<file path="src/rtl/vga_fb_arbiter.sv">
// Framebuffer RAM arbiter: display reads always win, host writes are fitted into blanking.
// Optional writer-stall statistic enabled by defining FB_ARB_STALL_STAT_EN.
module vga_fb_arbiter #(
    parameter int unsigned ADDR_W    = 17,
    parameter int unsigned DATA_W    = 12,
    parameter int unsigned WR_WINDOW = 64,
    parameter int unsigned MEM_LAT   = 1
) (
    input  logic              clk_in,
    input  logic              resetn,
    input  logic              h_blank,
    input  logic              v_blank,
    input  logic              pix_req,
    input  logic [ADDR_W-1:0] pix_addr,
    output logic              pix_rvalid,
    output logic [DATA_W-1:0] pix_rdata,
    input  logic              wr_valid,
    input  logic [ADDR_W-1:0] wr_addr,
    input  logic [DATA_W-1:0] wr_data,
    output logic              wr_ready,
    output logic              mem_en,
    output logic              mem_we,
    output logic [ADDR_W-1:0] mem_addr,
    output logic [DATA_W-1:0] mem_wdata,
    input  logic [DATA_W-1:0] mem_rdata,
    output logic [15:0]       wr_stall_cnt
);

    localparam int unsigned CNT_W = (WR_WINDOW < 1) ? 1 : $clog2(WR_WINDOW + 1);
    localparam logic [CNT_W-1:0] WIN_MAX = CNT_W'(WR_WINDOW);

    typedef enum logic [1:0] {
        S_ACTIVE,
        S_WRITE,
        S_HOLD
    } state_t;

    state_t             state;
    logic [CNT_W-1:0]   win_cnt;
    logic               v_blank_q;
    logic [MEM_LAT-1:0] rd_pipe;
    logic               blank;
    logic               wr_fire;

    assign blank    = h_blank | v_blank;
    assign wr_ready = (state == S_WRITE) && !pix_req && (v_blank || (win_cnt < WIN_MAX));
    assign wr_fire  = wr_valid & wr_ready;

    always_ff @(posedge clk_in or negedge resetn) begin
        if (!resetn) begin
            state     <= S_ACTIVE;
            win_cnt   <= '0;
            v_blank_q <= 1'b0;
        end else begin
            v_blank_q <= v_blank;
            unique case (state)
                S_ACTIVE: begin
                    if (blank) begin
                        state   <= S_WRITE;
                        win_cnt <= '0;
                    end
                end
                S_WRITE: begin
                    if (win_cnt != WIN_MAX)
                        win_cnt <= win_cnt + CNT_W'(1);
                    if (!blank)
                        state <= S_ACTIVE;
                    else if (!v_blank && (win_cnt == WIN_MAX))
                        state <= S_HOLD;
                end
                S_HOLD: begin
                    // A new vertical blank reopens writes even mid h-blank
                    if (!blank)
                        state <= S_ACTIVE;
                    else if (v_blank && !v_blank_q) begin
                        state   <= S_WRITE;
                        win_cnt <= '0;
                    end
                end
                default: state <= S_ACTIVE;
            endcase
        end
    end

    always_ff @(posedge clk_in or negedge resetn) begin
        if (!resetn) begin
            mem_en    <= 1'b0;
            mem_we    <= 1'b0;
            mem_addr  <= '0;
            mem_wdata <= '0;
        end else if (pix_req) begin
            mem_en   <= 1'b1;
            mem_we   <= 1'b0;
            mem_addr <= pix_addr;
        end else if (wr_fire) begin
            mem_en    <= 1'b1;
            mem_we    <= 1'b1;
            mem_addr  <= wr_addr;
            mem_wdata <= wr_data;
        end else begin
            mem_en <= 1'b0;
            mem_we <= 1'b0;
        end
    end

    always_ff @(posedge clk_in or negedge resetn) begin
        if (!resetn) begin
            rd_pipe <= '0;
        end else begin
            rd_pipe[0] <= mem_en & ~mem_we;
            for (int unsigned i = 1; i < MEM_LAT; i++)
                rd_pipe[i] <= rd_pipe[i-1];
        end
    end

    assign pix_rvalid = rd_pipe[MEM_LAT-1];
    assign pix_rdata  = mem_rdata;

`ifdef FB_ARB_STALL_STAT_EN
    logic [15:0] stall_q;

    always_ff @(posedge clk_in or negedge resetn) begin
        if (!resetn)
            stall_q <= '0;
        else if (wr_valid && !wr_ready && (stall_q != 16'hFFFF))
            stall_q <= stall_q + 16'd1;
    end

    assign wr_stall_cnt = stall_q;
`else
    assign wr_stall_cnt = '0;
`endif

endmodule

</file>
<file path="config.mk">
export PLATFORM = asap7
export DESIGN_NAME = vga_fb_arbiter
export DESIGN_NICKNAME = d
export VERILOG_FILES = /design/src/rtl/vga_fb_arbiter.sv
export SDC_FILE = /design/constraint.sdc
export NUM_CORES = 1
export LEC_CHECK = 0
export BUFFER_PORTS_ARGS = -buffer_cell BUFx4_ASAP7_75t_R
export CAP_MARGIN = 40
export CORE_UTILIZATION = 45
export CORNER = TC
export CTS_CLUSTER_DIAMETER = 30
export CTS_CLUSTER_SIZE = 14
export DETAILED_ROUTE_END_ITERATION = 10
export PLACE_DENSITY = 0.77
export SYNTH_ARGS = -nofsm -noshare
export SYNTH_HDL_FRONTEND = slang
export SYNTH_SLANG_ARGS = --single-unit
</file>
<file path="constraint.sdc">
# times in ps, capacitances in fF
create_clock -name clk_in -period 320 [get_ports clk_in]
set_input_delay 32 -clock clk_in [delete_from_list [all_inputs] [get_ports clk_in]]
set_output_delay 32 -clock clk_in [all_outputs]
set_load 1 [all_outputs]
</file>
Yosys cells after proc, flatten, opt, wreduce, memory -nomap -nowiden
Cells that the tools add are included.
{"block": "totals", "input_bits": 64, "ff_bits": 42, "elab_cells": 55, "output_inout_bits": 61}
{"block": "op_classes", "n_lt_le_gt_ge": 1, "n_reduce_logical": 14, "add_sub_neg": 1, "muxes": 16, "eq_ne": 10, "bitwise_logic": 5}
{"op": "17-bit two-way mux", "n": 2}
{"op": "7-bit two-way mux", "n": 4}
{"op": "7-bit case mux with 3 select lines", "n": 1}
{"op": "2-bit two-way mux", "n": 5}
{"op": "7-bit by 1-bit adder with 7-bit output, second input constant", "n": 1}
{"op": "7-bit == test, second input constant", "n": 1}
{"op": "7-bit < comparator, second input constant", "n": 1}
{"op": "7-bit != test, second input constant", "n": 1}
{"op": "2-bit != test, second input constant", "n": 3}
{"op": "2-bit case mux with 3 select lines", "n": 1}
{"op": "5-bit AND reduction", "n": 1}
{"op": "1-bit logical AND", "n": 4}
{"op": "1-bit logical NOT", "n": 3}
{"op": "1-bit two-way mux", "n": 3}
{"op": "3-bit by 2-bit != test with 1-bit output, second input constant", "n": 1}
{"op": "3-bit != test, second input constant", "n": 1}
{"op": "3-bit AND reduction", "n": 1}
{"op": "3-bit nonzero test", "n": 1}
{"op": "1-bit AND", "n": 2}
{"op": "2-bit by 1-bit == test with 1-bit output, second input constant", "n": 1}
{"op": "2-bit == test, second input constant", "n": 1}
{"op": "2-bit logical NOT", "n": 1}
{"op": "2-bit by 1-bit != test with 1-bit output, second input constant", "n": 1}
{"op": "1-bit NOT", "n": 2}
{"op": "4 further kinds", "n": 4}

Longest topological paths before layout
Gate-level depths: netlist of run 1.
{"block": "depth", "depth_word": 6, "mapped_depth": 8}

Worst setup path after synthesis of run 1
OpenSTA, ideal clock, no wires.
{"block": "synth_path", "path_kind": "register to register", "from": "reg state[0]", "to": "reg mem_addr[8]", "t_arrival_ps": 240.2, "path_slack_ps": 61.0, "stages_incl_launch_ff": 8, "n_path_buf": 2, "cell_sequence": "DFFASRHQNx1 INVx2 AND4x1 BUFx6f AND2x6 BUFx12f AO21x1 OA22x2"}
{"block": "synth_via", "elab_chain_len": 5}
{"element": "start, declared", "line_no": "38", "text": "state_t state;"}
{"element": "start signal, assigned", "line_no": "51", "text": "state <= S_ACTIVE;"}
{"element": "start signal, assigned", "line_no": "59", "text": "state <= S_WRITE;"}
{"element": "start signal, assigned", "line_no": "67", "text": "state <= S_ACTIVE;"}
{"element": "2-bit by 1-bit == test with 1-bit output", "line_no": "46", "text": "assign wr_ready = (state == S_WRITE) && !pix_req && (v_blank || (win_cnt < WIN_MAX));"}
{"element": "1-bit logical AND (2 in a row)", "line_no": "46"}
{"element": "via wr_ready", "line_no": "20", "text": "output logic wr_ready,"}
{"element": "1-bit AND", "line_no": "47", "text": "assign wr_fire = wr_valid & wr_ready;"}
{"element": "2-bit nonzero test (no line)"}
{"element": "end signal, assigned", "line_no": "94", "text": "mem_addr <= pix_addr;"}
{"element": "end signal, assigned", "line_no": "98", "text": "mem_addr <= wr_addr;"}
{"element": "end, declared", "line_no": "23", "text": "output logic [ADDR_W-1:0] mem_addr,"}
The timed path passes the listed nets, and every way through them passes these cells.
A chain may end at the register's enable or synchronous reset.

Worst setup path in the final report of run 1
{"block": "layout_path", "from": "reg state[0]", "to": "reg mem_addr[15]"}
{"block": "layout_via", "elab_chain_len": 5}
{"element": "2-bit by 1-bit == test with 1-bit output", "line_no": "46"}
{"element": "1-bit logical AND (2 in a row)", "line_no": "46"}
{"element": "1-bit AND", "line_no": "47"}
{"element": "2-bit nonzero test (no line)"}
No other way between the ends.

==> results of run 1 <==
[stage by stage]
step / setup slack [ps] / cells / cell area (sq um)
after floorplan: 61.0 / 302 / 36.9
after global placement: 42.2 / 411 / 43.1
after detailed placement: 37.7 / 411 / 43.1
after CTS: 31.0 / 442 / 45.6
after global routing: 15.3 / 450 / 46.1
final: 24.0 / 450 / 46.1
[cell families (layout without fill, tap and decap cells)]
family                 count (synthesis)  in the layout  synth area share
other                                  2             58           0.00254
buffers and inverters                 81            165             0.179
flip-flops                            42             42             0.463
AND/OR/NAND/NOR                       55             55             0.144
AO/OA/AOI/OAI                         66             66             0.212
[registers in the layout, summed over array words and instances, names as in the netlist]
signal      flops
win_cnt         7
pix_rvalid      1
mem_wdata      12
mem_en          1
mem_we          1
v_blank_q       1
mem_addr       17
state           2
[worst min path at each step]
stage / depth (start not counted) / to / slack (ps)
finish: 2 / mem_addr[5]$_DFFE_PN0P_ / 0.9
global route: 2 / mem_en$_DFF_PN0_ / 0.5
CTS: 2 / mem_addr[4]$_DFFE_PN0P_ / 0.01
detailed placement: 1 / v_blank_q$_DFF_PN0_ / 49
global placement: 1 / v_blank_q$_DFF_PN0_ / 49
floorplan: 0 / mem_addr[0]$_DFFE_PN0P_ / 11
[what timing repair did]
item                       in CTS  in global routing
hold buffers                   23                  8
setup endpoints to repair       0                  0
hold endpoints to repair       63                  8
resized for setup               0                  0
[area by class of cell]
class | count | area [sq um] | share of cell area
flip-flops and latches | 42 | 15.9 | 0.345
multi-input cells | 121 | 12.2 | 0.265
repair buffers | 115 | 10.8 | 0.235
tie cells | 58 | 2.54 | 0.0550
inverters | 42 | 1.92 | 0.0417
well taps | 64 | 1.87 | 0.0404
clock buffers | 8 | 0.816 | 0.0177
[report_power, final]
part           total [uW]  switching, uW  internal (uW)
Sequential            174           20.0            154
Combinational         135           52.3           82.2
Clock                91.5           49.0           42.4
[cell usage after synthesis (all sizes together)]
cell type / n / area, sq um
AOI21: 1 / 0.117
OR3: 6 / 0.525
AND4: 2 / 0.204
OA211: 2 / 0.233
AND2: 5 / 0.525
OR2: 2 / 0.175
BUF: 39 / 4.24
DFFASRHQN: 42 / 15.9
OA21: 3 / 0.306
TIEHI: 1 / 0.0437
NOR2: 29 / 2.54
AO21: 33 / 3.00
OAI21: 8 / 0.933
OR4: 1 / 0.102
AO32: 2 / 0.233
AND3: 7 / 0.612
NAND2: 3 / 0.262
INV: 42 / 1.92
OA22: 17 / 2.48
TIELO: 1 / 0.0437
[routing by layer]
metal	GRT usage	part of all wire
M7	0	0
M6	0	0
M5	0.0470	0.099
M4	0.0326	0.12
M3	0.140	0.46
M2	0.136	0.32
[worst register-to-register path: cells and delay by family, from the launching register on]
| family | cells | stage delay [ps] |
|---|---|---|
| AOI/OAI and AO/OA | 2 | 72 |
| buffers and inverters | 1 | 26 |
| DFF | 1 | 84 |
| and+or+nand+nor | 2 | 100 |
==> results.txt, run 1 <==
The top cell types in the final layout, fill and taps aside, are BUFx4_ASAP7_75t_R, DFFASRHQNx1_ASAP7_75t_R, TIEHIx1_ASAP7_75t_R. The first global-routing pass estimated 1060 um of wire. The placed wire-length estimate after detailed placement was 486 um; the critical path depth in cells was 5. The post-route minimum period works out to 296 ps.

Wire segments on M3 add up to 308 um in the final route. The critical path starts at state[0]$_DFFE_PN0P_. Starting utilization of the core area: 0.458.

The starting DRC count in detailed routing was 57; the post-route DRC violation count was 0. The floorplan die height came out at 10.7 um. Among cell families on the critical path, the largest total delay comes from simple AND/OR/NAND/NOR gates. The area of the mapped netlist is 34.4 sq um. The ratio of cells with drive above 1 in the final layout is 0.420. The clock-pin slew reported for the worst setup and hold paths after clock tree synthesis came out at 36 ps.

The tools report the worst setup path endpoint as mem_addr[15]$_DFFE_PN0P_. Of all nets on the critical path, the largest fanout is 59. After layout, the design draws a total of 400 uW. VDD sags by at most 2.31 mV.

The number of clock buffers inserted by TritonCTS came out at 5. The logs give 0.614 for the share of the core filled with cells and 667 um for the total wire length after detailed routing. The detail route stage leaves a number of antenna-violating nets equal to 0. The clock tree root driver cell is BUFx2_ASAP7_75t_R. The first-pass detailed-route iteration total came out at 3. On the critical path, the stage with the largest delay is an instance of DFFASRHQNx1_ASAP7_75t_R. Dividing the detail-routed wire length by the instance count gives 1.48 um.

The count of port buffers added during placement is 84. The synthesized flop and latch total was 42; the die area was 115 sq um. The required time reported for the critical path endpoint came out at 360 ps. For the final routed database, the setup TNS stands at 0 ps.

Leakage component of the power: 0.0319 uW. Setup repair after global routing left no endpoint under its margin. The mean number of vias per cell came out at 5.57. The average cell area after synthesis is 0.140 sq um.

The die is 10.7 um wide. Sequential-to-total area share from yosys stat: 0.463. The depth of the worst register-to-register path was 5; the pin count of the biggest net entering global routing was 60.

For this run, the slowest stage of the critical path takes 84 ps. The signal on the critical path passes through INVx2, AND4x1, AND2x6, AO21x1, OA22x2. Static timing analysis puts the maximum clock frequency at 3380 MHz.

The tools report the clock sink count as 42. The tool flagged a number of max-cap violations equal to 0. The area growth from synthesis to layout is 34.1%. The cell count after synthesis was 246.

Setup violations remaining at the end of the flow were counted as 0. The run gives 1 as the count of warnings emitted by yosys. The kind of critical path is reg2reg. For this design the top-level I/O count stands at 125. The clock insertion delay at the later pin of the skew report is 54 ps. The M2 wire length was 214 um; the max-slew violation total from the final report was 0. After synthesis, the netlist uses 26 different library cells.

The repair_antennas step left the layout with diodes totalling 0. The tightest min-delay check is of the in2async type. At the end of the flow, the number of nets in the layout was 449. For the final weighted congestion in routability-driven placement, the log shows 0.517. The tools report the critical path launch point type as a register.

The run finished with clean final reports. TritonCTS built the clock tree. The longest clock path from root to sink contains 2 buffers. Leaving out fill and tap cells, the most frequent cell in the layout is BUFx4_ASAP7_75t_R. The worst setup path is captured at a register. For the pin with the worst max-slew slack, the measured transition is 113 ps. The run gives 0.928 ps as the final hold slack. The count of standard-cell rows is 32, and the overall routing resource usage is 0.0718.

Dividing total power by cell area gives a power density of 8680 nW/um^2. The endpoint arrival time on the critical path is 336 ps, and the count of buffers added by post-CTS timing repair for setup is 0. The total vias in the final route came out at 2508. The logs give 4.77 ps for the maximum clock skew at final layout and 0 for the final-report hold violation count. The relative slew slack was 0.645. The buffers plus inverters on the worst setup path was 1. The logs give 75.1 sq um for the core box area and 409 for the number of inserted filler cells in the final layout. The worst register-to-register path begins at state[0]$_DFFE_PN0P_. The worst register-to-register path ends at mem_addr[15]$_DFFE_PN0P_. The tools report the routed length on M4 as 77 um. For this run the aggregate overflow at the end of global routing stands at 0. Across all register-to-register paths, the minimum setup slack is 24 ps. Final worst-path cycle share: 0.925.

The number of levels the H-tree was split into was 2. The tools report the via count of the first global-routing pass as 2489.
Power figures use the tool's default switching activity.
==> run 2: changes to the inputs <==
==> constraint.sdc (replaced) <==
# times in ps, capacitances in fF
create_clock -name clk_in -period 320 [get_ports clk_in]
set_input_delay 96 -clock clk_in [delete_from_list [all_inputs] [get_ports clk_in]]
set_output_delay 96 -clock clk_in [all_outputs]
set_load 1 [all_outputs]
==> run 2 against run 1 <==
Sequential power is essentially flat. Clock power shrank 2%. Critical path depth shrank 2. Die area is the same. Fmax shrank 2.9%. Utilization shrank 1.7 points. Register-to-register slack gained 18 ps. Sequential cell count is the same. Final area shrank 2.8%. Power shrank 1.3%. Largest cell class unchanged.
==> results.txt, run 2 (synthesized netlist as in run 1, its figures left out) <==
The relative contribution of combinational cells to total power is 0.331 (-0.005), and the total wire length after detailed routing is 636 um (-4.6%). The run gives 32 (unchanged) as the count of standard-cell rows. For the starting DRC count in detailed routing, the log shows 52 (-8.8%). The tools report the post-route DRC violation count as 0 (unchanged).

The number of nets with antenna violations after routing came out at 0 (unchanged). Clock tree synthesis selected as its root buffer the cell BUFx2_ASAP7_75t_R. The share of total power in sequential cells is 0.442 (+0.006), and the internal power consumption is 277 uW (-0.73%).

The die width came out at 10.7 um (unchanged). The number of clock buffers inserted by TritonCTS came out at 5 (unchanged). The run gives 44.8 sq um (-2.8%) as the area of all placed cells without fillers. The I/O pin count is 125 (unchanged). The delay contributed by the slowest stage of the critical path is 73 ps (-12 ps), and the leakage component of the power is 0.0314 uW (-1.5%). The run gives 53 ps (about the same) as the clock insertion delay at the later pin of the skew report. The part of the total power dissipated in the clock network was 0.227 (about the same). The signal on the critical path passes through INVx2, AND4x1, BUFx4. The count of port buffers added during placement is 84 (unchanged). The placed cell area was 43.7 sq um (+1.4%); the count of final setup violators was 0 (unchanged). The library cells used most frequently in the layout, excluding fill and tap cells, are BUFx4_ASAP7_75t_R, DFFASRHQNx1_ASAP7_75t_R, TIEHIx1_ASAP7_75t_R. Clock-pin slew reported for the worst setup and hold paths after clock tree synthesis: 37 ps (about the same). The maximum clock skew at final layout came out at 5.06 ps (+0.289 ps). The first-pass detailed-route iteration total is 3 (unchanged), and the share of the core filled with cells is 0.597 (-0.0173).

The tools report the number of cells after detailed placement as 416 (+1.2%). The run gives 43 (-28%) as the pin count of the biggest net entering global routing. The post-route minimum period was 305 ps (+8.86 ps).

The run finished with clean final reports. The measured slew at the worst slew-check pin is 106 ps (-7.90 ps), and the overall routing resource usage is 0.0708 (-0.00103). The run gives 427 (-4.9%) as the final net count. The total overflow reported by the global router is 0 (unchanged).

The top fanout value on the critical path was 4 (-93%); the post-detailed-route wirelength per cell was 1.49 um (+0.25%). The floorplan die height was 10.7 um (unchanged). The worst hold path belongs to the class in2reg. The worst setup path is launched from a register.

The worst IR drop on VDD came out at 1.94 mV (-16%). For the fmax, the log shows 3280 MHz (-2.9%). The number of inserted filler cells in the final layout is 418 (+2.2%). The max-slew violation total from the final report came out at 0 (unchanged). The count of inserted antenna diode cells came out at 0 (unchanged). The die area was 115 sq um (unchanged). Setup repair after global routing left no endpoint under its margin.

The run gives 0 (unchanged) as the final-report hold violation count. The final setup TNS is 0 ps (unchanged), and the switching power is 118 uW (-2.5%). The kind of critical path is reg2out.

The clock sink count came out at 42 (unchanged). The most common cell after layout, fill and taps aside is BUFx4_ASAP7_75t_R. Placed wire-length estimate after detailed placement: 498 um (+2.5%). The switching share of power works out to 0.299 (-0.00384). Relative slew slack: 0.670 (+0.0247).

The total of max-cap violations is 0 (unchanged), and the buffers plus inverters on the worst setup path is 2 (+1). The largest registers in the layout are mem_addr x17, mem_wdata x12, win_cnt x7. The final weighted congestion in routability-driven placement was 0.506 (-2.2%); the total vias in the final route was 2418 (-3.6%). The area added between synthesis and finish is 30.3%. Register ranked first by flip-flop count: mem_addr. The final worst-path cycle share works out to 0.953 (+0.0277). TritonCTS built the clock tree.

The non-filler instance count after layout was 428 (-4.9%); the first-pass GRT wire length was 1040 um (-1.6%). The number of levels the H-tree was split into came out at 2 (unchanged). For the required time reported for the critical path endpoint, the log shows 224 ps (-136 ps). The slowest stage of the critical path belongs to the cell DFFASRHQNx1_ASAP7_75t_R.

Ratio of cells with drive above 1 in the final layout: 0.385 (-0.0351). The starting utilization of the core area is 0.458 (unchanged), and the number of flip-flops in the largest register is 17 (unchanged). The total power density per cell area is 8820 nW/um^2 (+1.6%), and the endpoint arrival time on the critical path is 209 ps (-127 ps). The core box area came out at 75.1 sq um (unchanged).

STA classifies the critical path endpoint as a primary output. The kind of cell adding the most delay to the critical path was flip-flops. The mean number of vias per cell is 5.65 (+1.4%), and the via count of the first global-routing pass is 2421 (-2.7%). The maximum buffer depth of the clock tree is 2 (unchanged).
## run 2: cell types whose count changed in the layout (fill, tap and decap cells not counted)
cell,previous run,this run
BUFx2_ASAP7_75t_R,37,6
BUFx3_ASAP7_75t_R,0,6
BUFx6f_ASAP7_75t_R,0,3
## run 2: metal layers
layer  global-route usage  routed length [um]
M5                 0.0429                  58
M7                      0                   0
M2                  0.131                 202
M4                 0.0337                  79
M3                  0.142                 295
M6                      0                   0
## run 2: worst register-to-register path: cells and delay by family (launching register included)
family	cells	stage delay [ps]
compound gates	1	62
flops	1	78
simple gates	4	122
## run 2: worst paths after layout
check                      cells past startpoint  slack [ps]                        to              startpoint
setup / recovery                               3          15                  wr_ready    state[0]$_DFFE_PN0P_
hold / removal                                 1          49       v_blank_q$_DFF_PN0_                 v_blank
setup reg to reg                               5          42    win_cnt[6]$_DFFE_PN0P_  win_cnt[0]$_DFFE_PN0P_
hold reg to reg                                1          62      pix_rvalid$_DFF_PN0_        mem_we$_DFF_PN0_
max in group asynchronous                      1         233  mem_wdata[1]$_DFFE_PN0P_                  resetn
min in group asynchronous                      1          50   mem_addr[5]$_DFFE_PN0P_                  resetn
## run 2: what timing repair did
action,in CTS,in global routing
endpoints found under the setup margin,1,1
gates resized for setup,0,0
setup buffers,2,2
pin swaps,0,1
hold buffers,0,0
## run 2: area by class of cell
type	count	area (sq um)	share of cell area
sequential	42	15.9	0.355
tap	64	1.87	0.0416
inverter	42	1.92	0.0429
tie	58	2.54	0.0566
clock buffer	8	0.816	0.0182
multi-input combinational	121	12.2	0.273
timing repair buffer	93	9.54	0.213
## run 2: metrics by stage
| step | hold slack (ps) | setup slack (ps) | total power, uW |
|---|---|---|---|
| after detailed placement | 65.5 | 12.7 | 310 |
| after floorplan | 61.6 | 37.8 | 267 |
| final | 49.4 | 15.1 | 395 |
| after CTS | 46.4 | 2.81 | 399 |
| after global routing | 43.4 | 5.67 | 411 |
| after global placement | 64.8 | 14.6 | 308 |
## run 2: power groups by stage
stage	sequential, uW	combinational (uW)	clock [uW]
global placement	179	129	0
floorplan	177	90.2	0
CTS	175	131	92.7
global route	176	138	96.6
detailed placement	179	131	0
finish	175	131	89.7
==> run 3: changes to the inputs <==
- CORE_UTILIZATION: 45 -> 40
- PLACE_DENSITY: 0.77 -> 0.7
==> run 3 against run 2 <==
Final area increased by 0.42%. Hold slack improved by 0.62 ps. Sequential power about the same. Fmax decreased by 1.9%. Setup slack got worse by 6.0 ps. Clock skew decreased by 0.21 ps. Sequential cell count unchanged. Register-to-register slack improved by 2 ps. Utilization decreased by 6.6 points. Cell count increased by 1.6%.
==> results.txt, run 3 (synthesized netlist as in run 1, its figures left out) <==
The run finished with clean final reports. The measured slew at the worst slew-check pin is 109 ps (+3.45 ps), and the final setup TNS is 0 ps (unchanged). The count of final setup violators was 0 (unchanged).

For the internal reg-to-reg setup slack, the log shows 44 ps (+2 ps). Die width: 11.3 um (+4.9%). Kind of critical path: reg2out. The endpoint arrival time on the critical path came out at 215 ps (+6 ps).

The delay contributed by the slowest stage of the critical path is 68 ps (-5 ps). Placed cell area: 43.9 sq um (+0.53%). The maximum buffer depth of the clock tree is 2 (unchanged), and the M2 wire length is 229 um (+13%).

For the clock insertion delay at the later pin of the skew report, the log shows 54 ps (+2 ps). The mean number of vias per cell works out to 5.60 (-0.88%). The path class of the tightest hold or removal check is in2async. Total overflow reported by the global router: 0 (unchanged). The M3 wire length was 286 um (-3.1%); the starting utilization of the core area was 0.406 (-0.0522). The depth of the worst register-to-register path is 5 (unchanged), and the core box area is 84.8 sq um (+13%).

The total power density per cell area is 8580 nW/um^2 (-2.7%), and the top fanout value on the critical path is 3 (-1). The floorplan die height is 11.3 um (+4.9%). The count of port buffers added during placement came out at 84 (unchanged). The count of inserted antenna diode cells came out at 0 (unchanged).

Post-route minimum period: 311 ps (+5.96 ps). The maximum clock skew at final layout is 4.85 ps (-0.210 ps). The logs give 224 ps (about the same) for the required time reported for the critical path endpoint and 43 (unchanged) for the pin count of the biggest net entering global routing. The tools report the starting DRC count in detailed routing as 43 (-17%).

The top cell types in the final layout, fill and taps aside, are BUFx4_ASAP7_75t_R, DFFASRHQNx1_ASAP7_75t_R, TIEHIx1_ASAP7_75t_R. Setup repair after global routing left no endpoint under its margin. The tools report the routed length on M4 as 81 um (+2.5%).

The run gives 125 (unchanged) as the I/O pin count. The register ranked first by flip-flop count was mem_addr. The largest registers in the layout are mem_addr x17, mem_wdata x12, win_cnt x7.

The clock tree root driver cell was BUFx2_ASAP7_75t_R. The logs give 0.659 (-0.0108) for the relative slew slack and 1020 um (-1.8%) for the first-pass GRT wire length. For the final-report hold violation count, the log shows 0 (unchanged). The clock-pin slew reported for the worst setup and hold paths after clock tree synthesis came out at 38 ps (about the same). The overall routing resource usage is 0.0624 (-0.00838), and the area added between synthesis and finish is 30.8%.

For the max-slew violation total from the final report, the log shows 0 (unchanged). The share of the core filled with cells was 0.531 (-0.0657). The die area was 127 sq um (+10%). Endpoint class of the critical path: a primary output. The tools report the total of max-cap violations as 0 (unchanged). The post-detailed-route wirelength per cell works out to 1.49 um (about the same). The number of levels the H-tree was split into is 2 (unchanged).

Number of flip-flops in the largest register: 17 (unchanged). The logs give 3220 MHz (-1.9%) for the fmax and 430 (+0.70%) for the final net count. The area of all placed cells without fillers is 45.0 sq um (+0.42%), and the via count of the first global-routing pass is 2397 (-0.99%).

The number of clock buffers inserted by TritonCTS was 5 (unchanged); the clock sink count was 42 (unchanged). The total wire length after detailed routing came out at 646 um (+1.6%). TritonCTS built the clock tree.

The critical path depth in cells came out at 3 (unchanged). The run gives 500 um (+0.38%) as the placed wire-length estimate after detailed placement. The post-route DRC violation count was 0 (unchanged); the final worst-path cycle share was 0.971 (+0.0186). The final weighted congestion in routability-driven placement is 0.520 (+2.8%). The worst IR drop on VDD came out at 2.57 mV (+32%).

The ratio of cells with drive above 1 in the final layout was 0.390 (+0.00503); the leakage component of the power was 0.0316 uW (+0.64%). STA classifies the critical path startpoint as a register. For the number of nets with antenna violations after routing, the log shows 0 (unchanged). The buffers plus inverters on the worst setup path was 1 (-1).

Traced cell by cell, the critical path runs through OR2x2, AND4x1, BUFx4. The slowest stage of the critical path belongs to the cell DFFASRHQNx1_ASAP7_75t_R. The first-pass detailed-route iteration total was 2 (-1).

The count of standard-cell rows is 34 (+6.3%). Among cell families on the critical path, the largest total delay comes from flip-flops. The most common cell after layout, fill and taps aside is BUFx4_ASAP7_75t_R. The run gives 2436 (+0.74%) as the total vias in the final route.
run 3: worst paths after layout:
check	from	end
max reg2reg	win_cnt[1]$_DFFE_PN0P_	win_cnt[6]$_DFFE_PN0P_
min in group clk_in	wr_data[10]	mem_wdata[10]$_DFFE_PN0P_
min	resetn	v_blank_q$_DFF_PN0_
min reg2reg	win_cnt[4]$_DFFE_PN0P_	win_cnt[4]$_DFFE_PN0P_
max	win_cnt[6]$_DFFE_PN0P_	wr_ready
max in group asynchronous	resetn	mem_wdata[8]$_DFFE_PN0P_
run 3: per-stage QoR:
stage	setup WS [ps]	power [uW]	std cells	hold WS [ps]
final	9.16	386	435	50.0
after global routing	0.442	402	435	51.9
after global placement	11.4	309	422	65.2
after CTS	2.48	389	431	52.7
after floorplan	37.8	267	302	61.6
after detailed placement	9.84	310	422	65.2
run 3: power breakdown:
| part | internal [uW] | switching (uW) |
|---|---|---|
| Clock | 29.1 | 51.5 |
| Combinational | 80.1 | 51.2 |
| Sequential | 154 | 20.3 |
run 3: per-layer routing:
layer / vias to the layer above / GRT usage / part of all wire
M3: 161 / 0.114 / 0.44
M5: 4 / 0.0302 / 0.074
M6: 0 / 0.00103 / 0
M4: 82 / 0.0355 / 0.13
M1: 944 / - / -
M7: - / 0 / 0
M2: 1245 / 0.129 / 0.35
run 3: repair_timing:
| action | 4_1_cts | 5_1_grt |
|---|---|---|
| gates resized for setup | 0 | 0 |
| pin swaps | 0 | 1 |
| hold endpoints to repair | 0 | 0 |
| setup buffers | 1 | 4 |
| setup endpoints to repair | 1 | 1 |
| gates cloned | 0 | 0 |
| hold buffers | 0 | 0 |
run 3: layout make-up:
cell class,instances,area [sq um]
Tie cell,58,2.54
Clock buffer,6,0.539
Clock inverter,2,0.146
Multi-Input combinational cell,121,12.2
Sequential cell,42,15.9
Tap cell,68,1.98
Fill cell,466,39.7
Inverter,42,1.92
Timing Repair Buffer,96,9.74
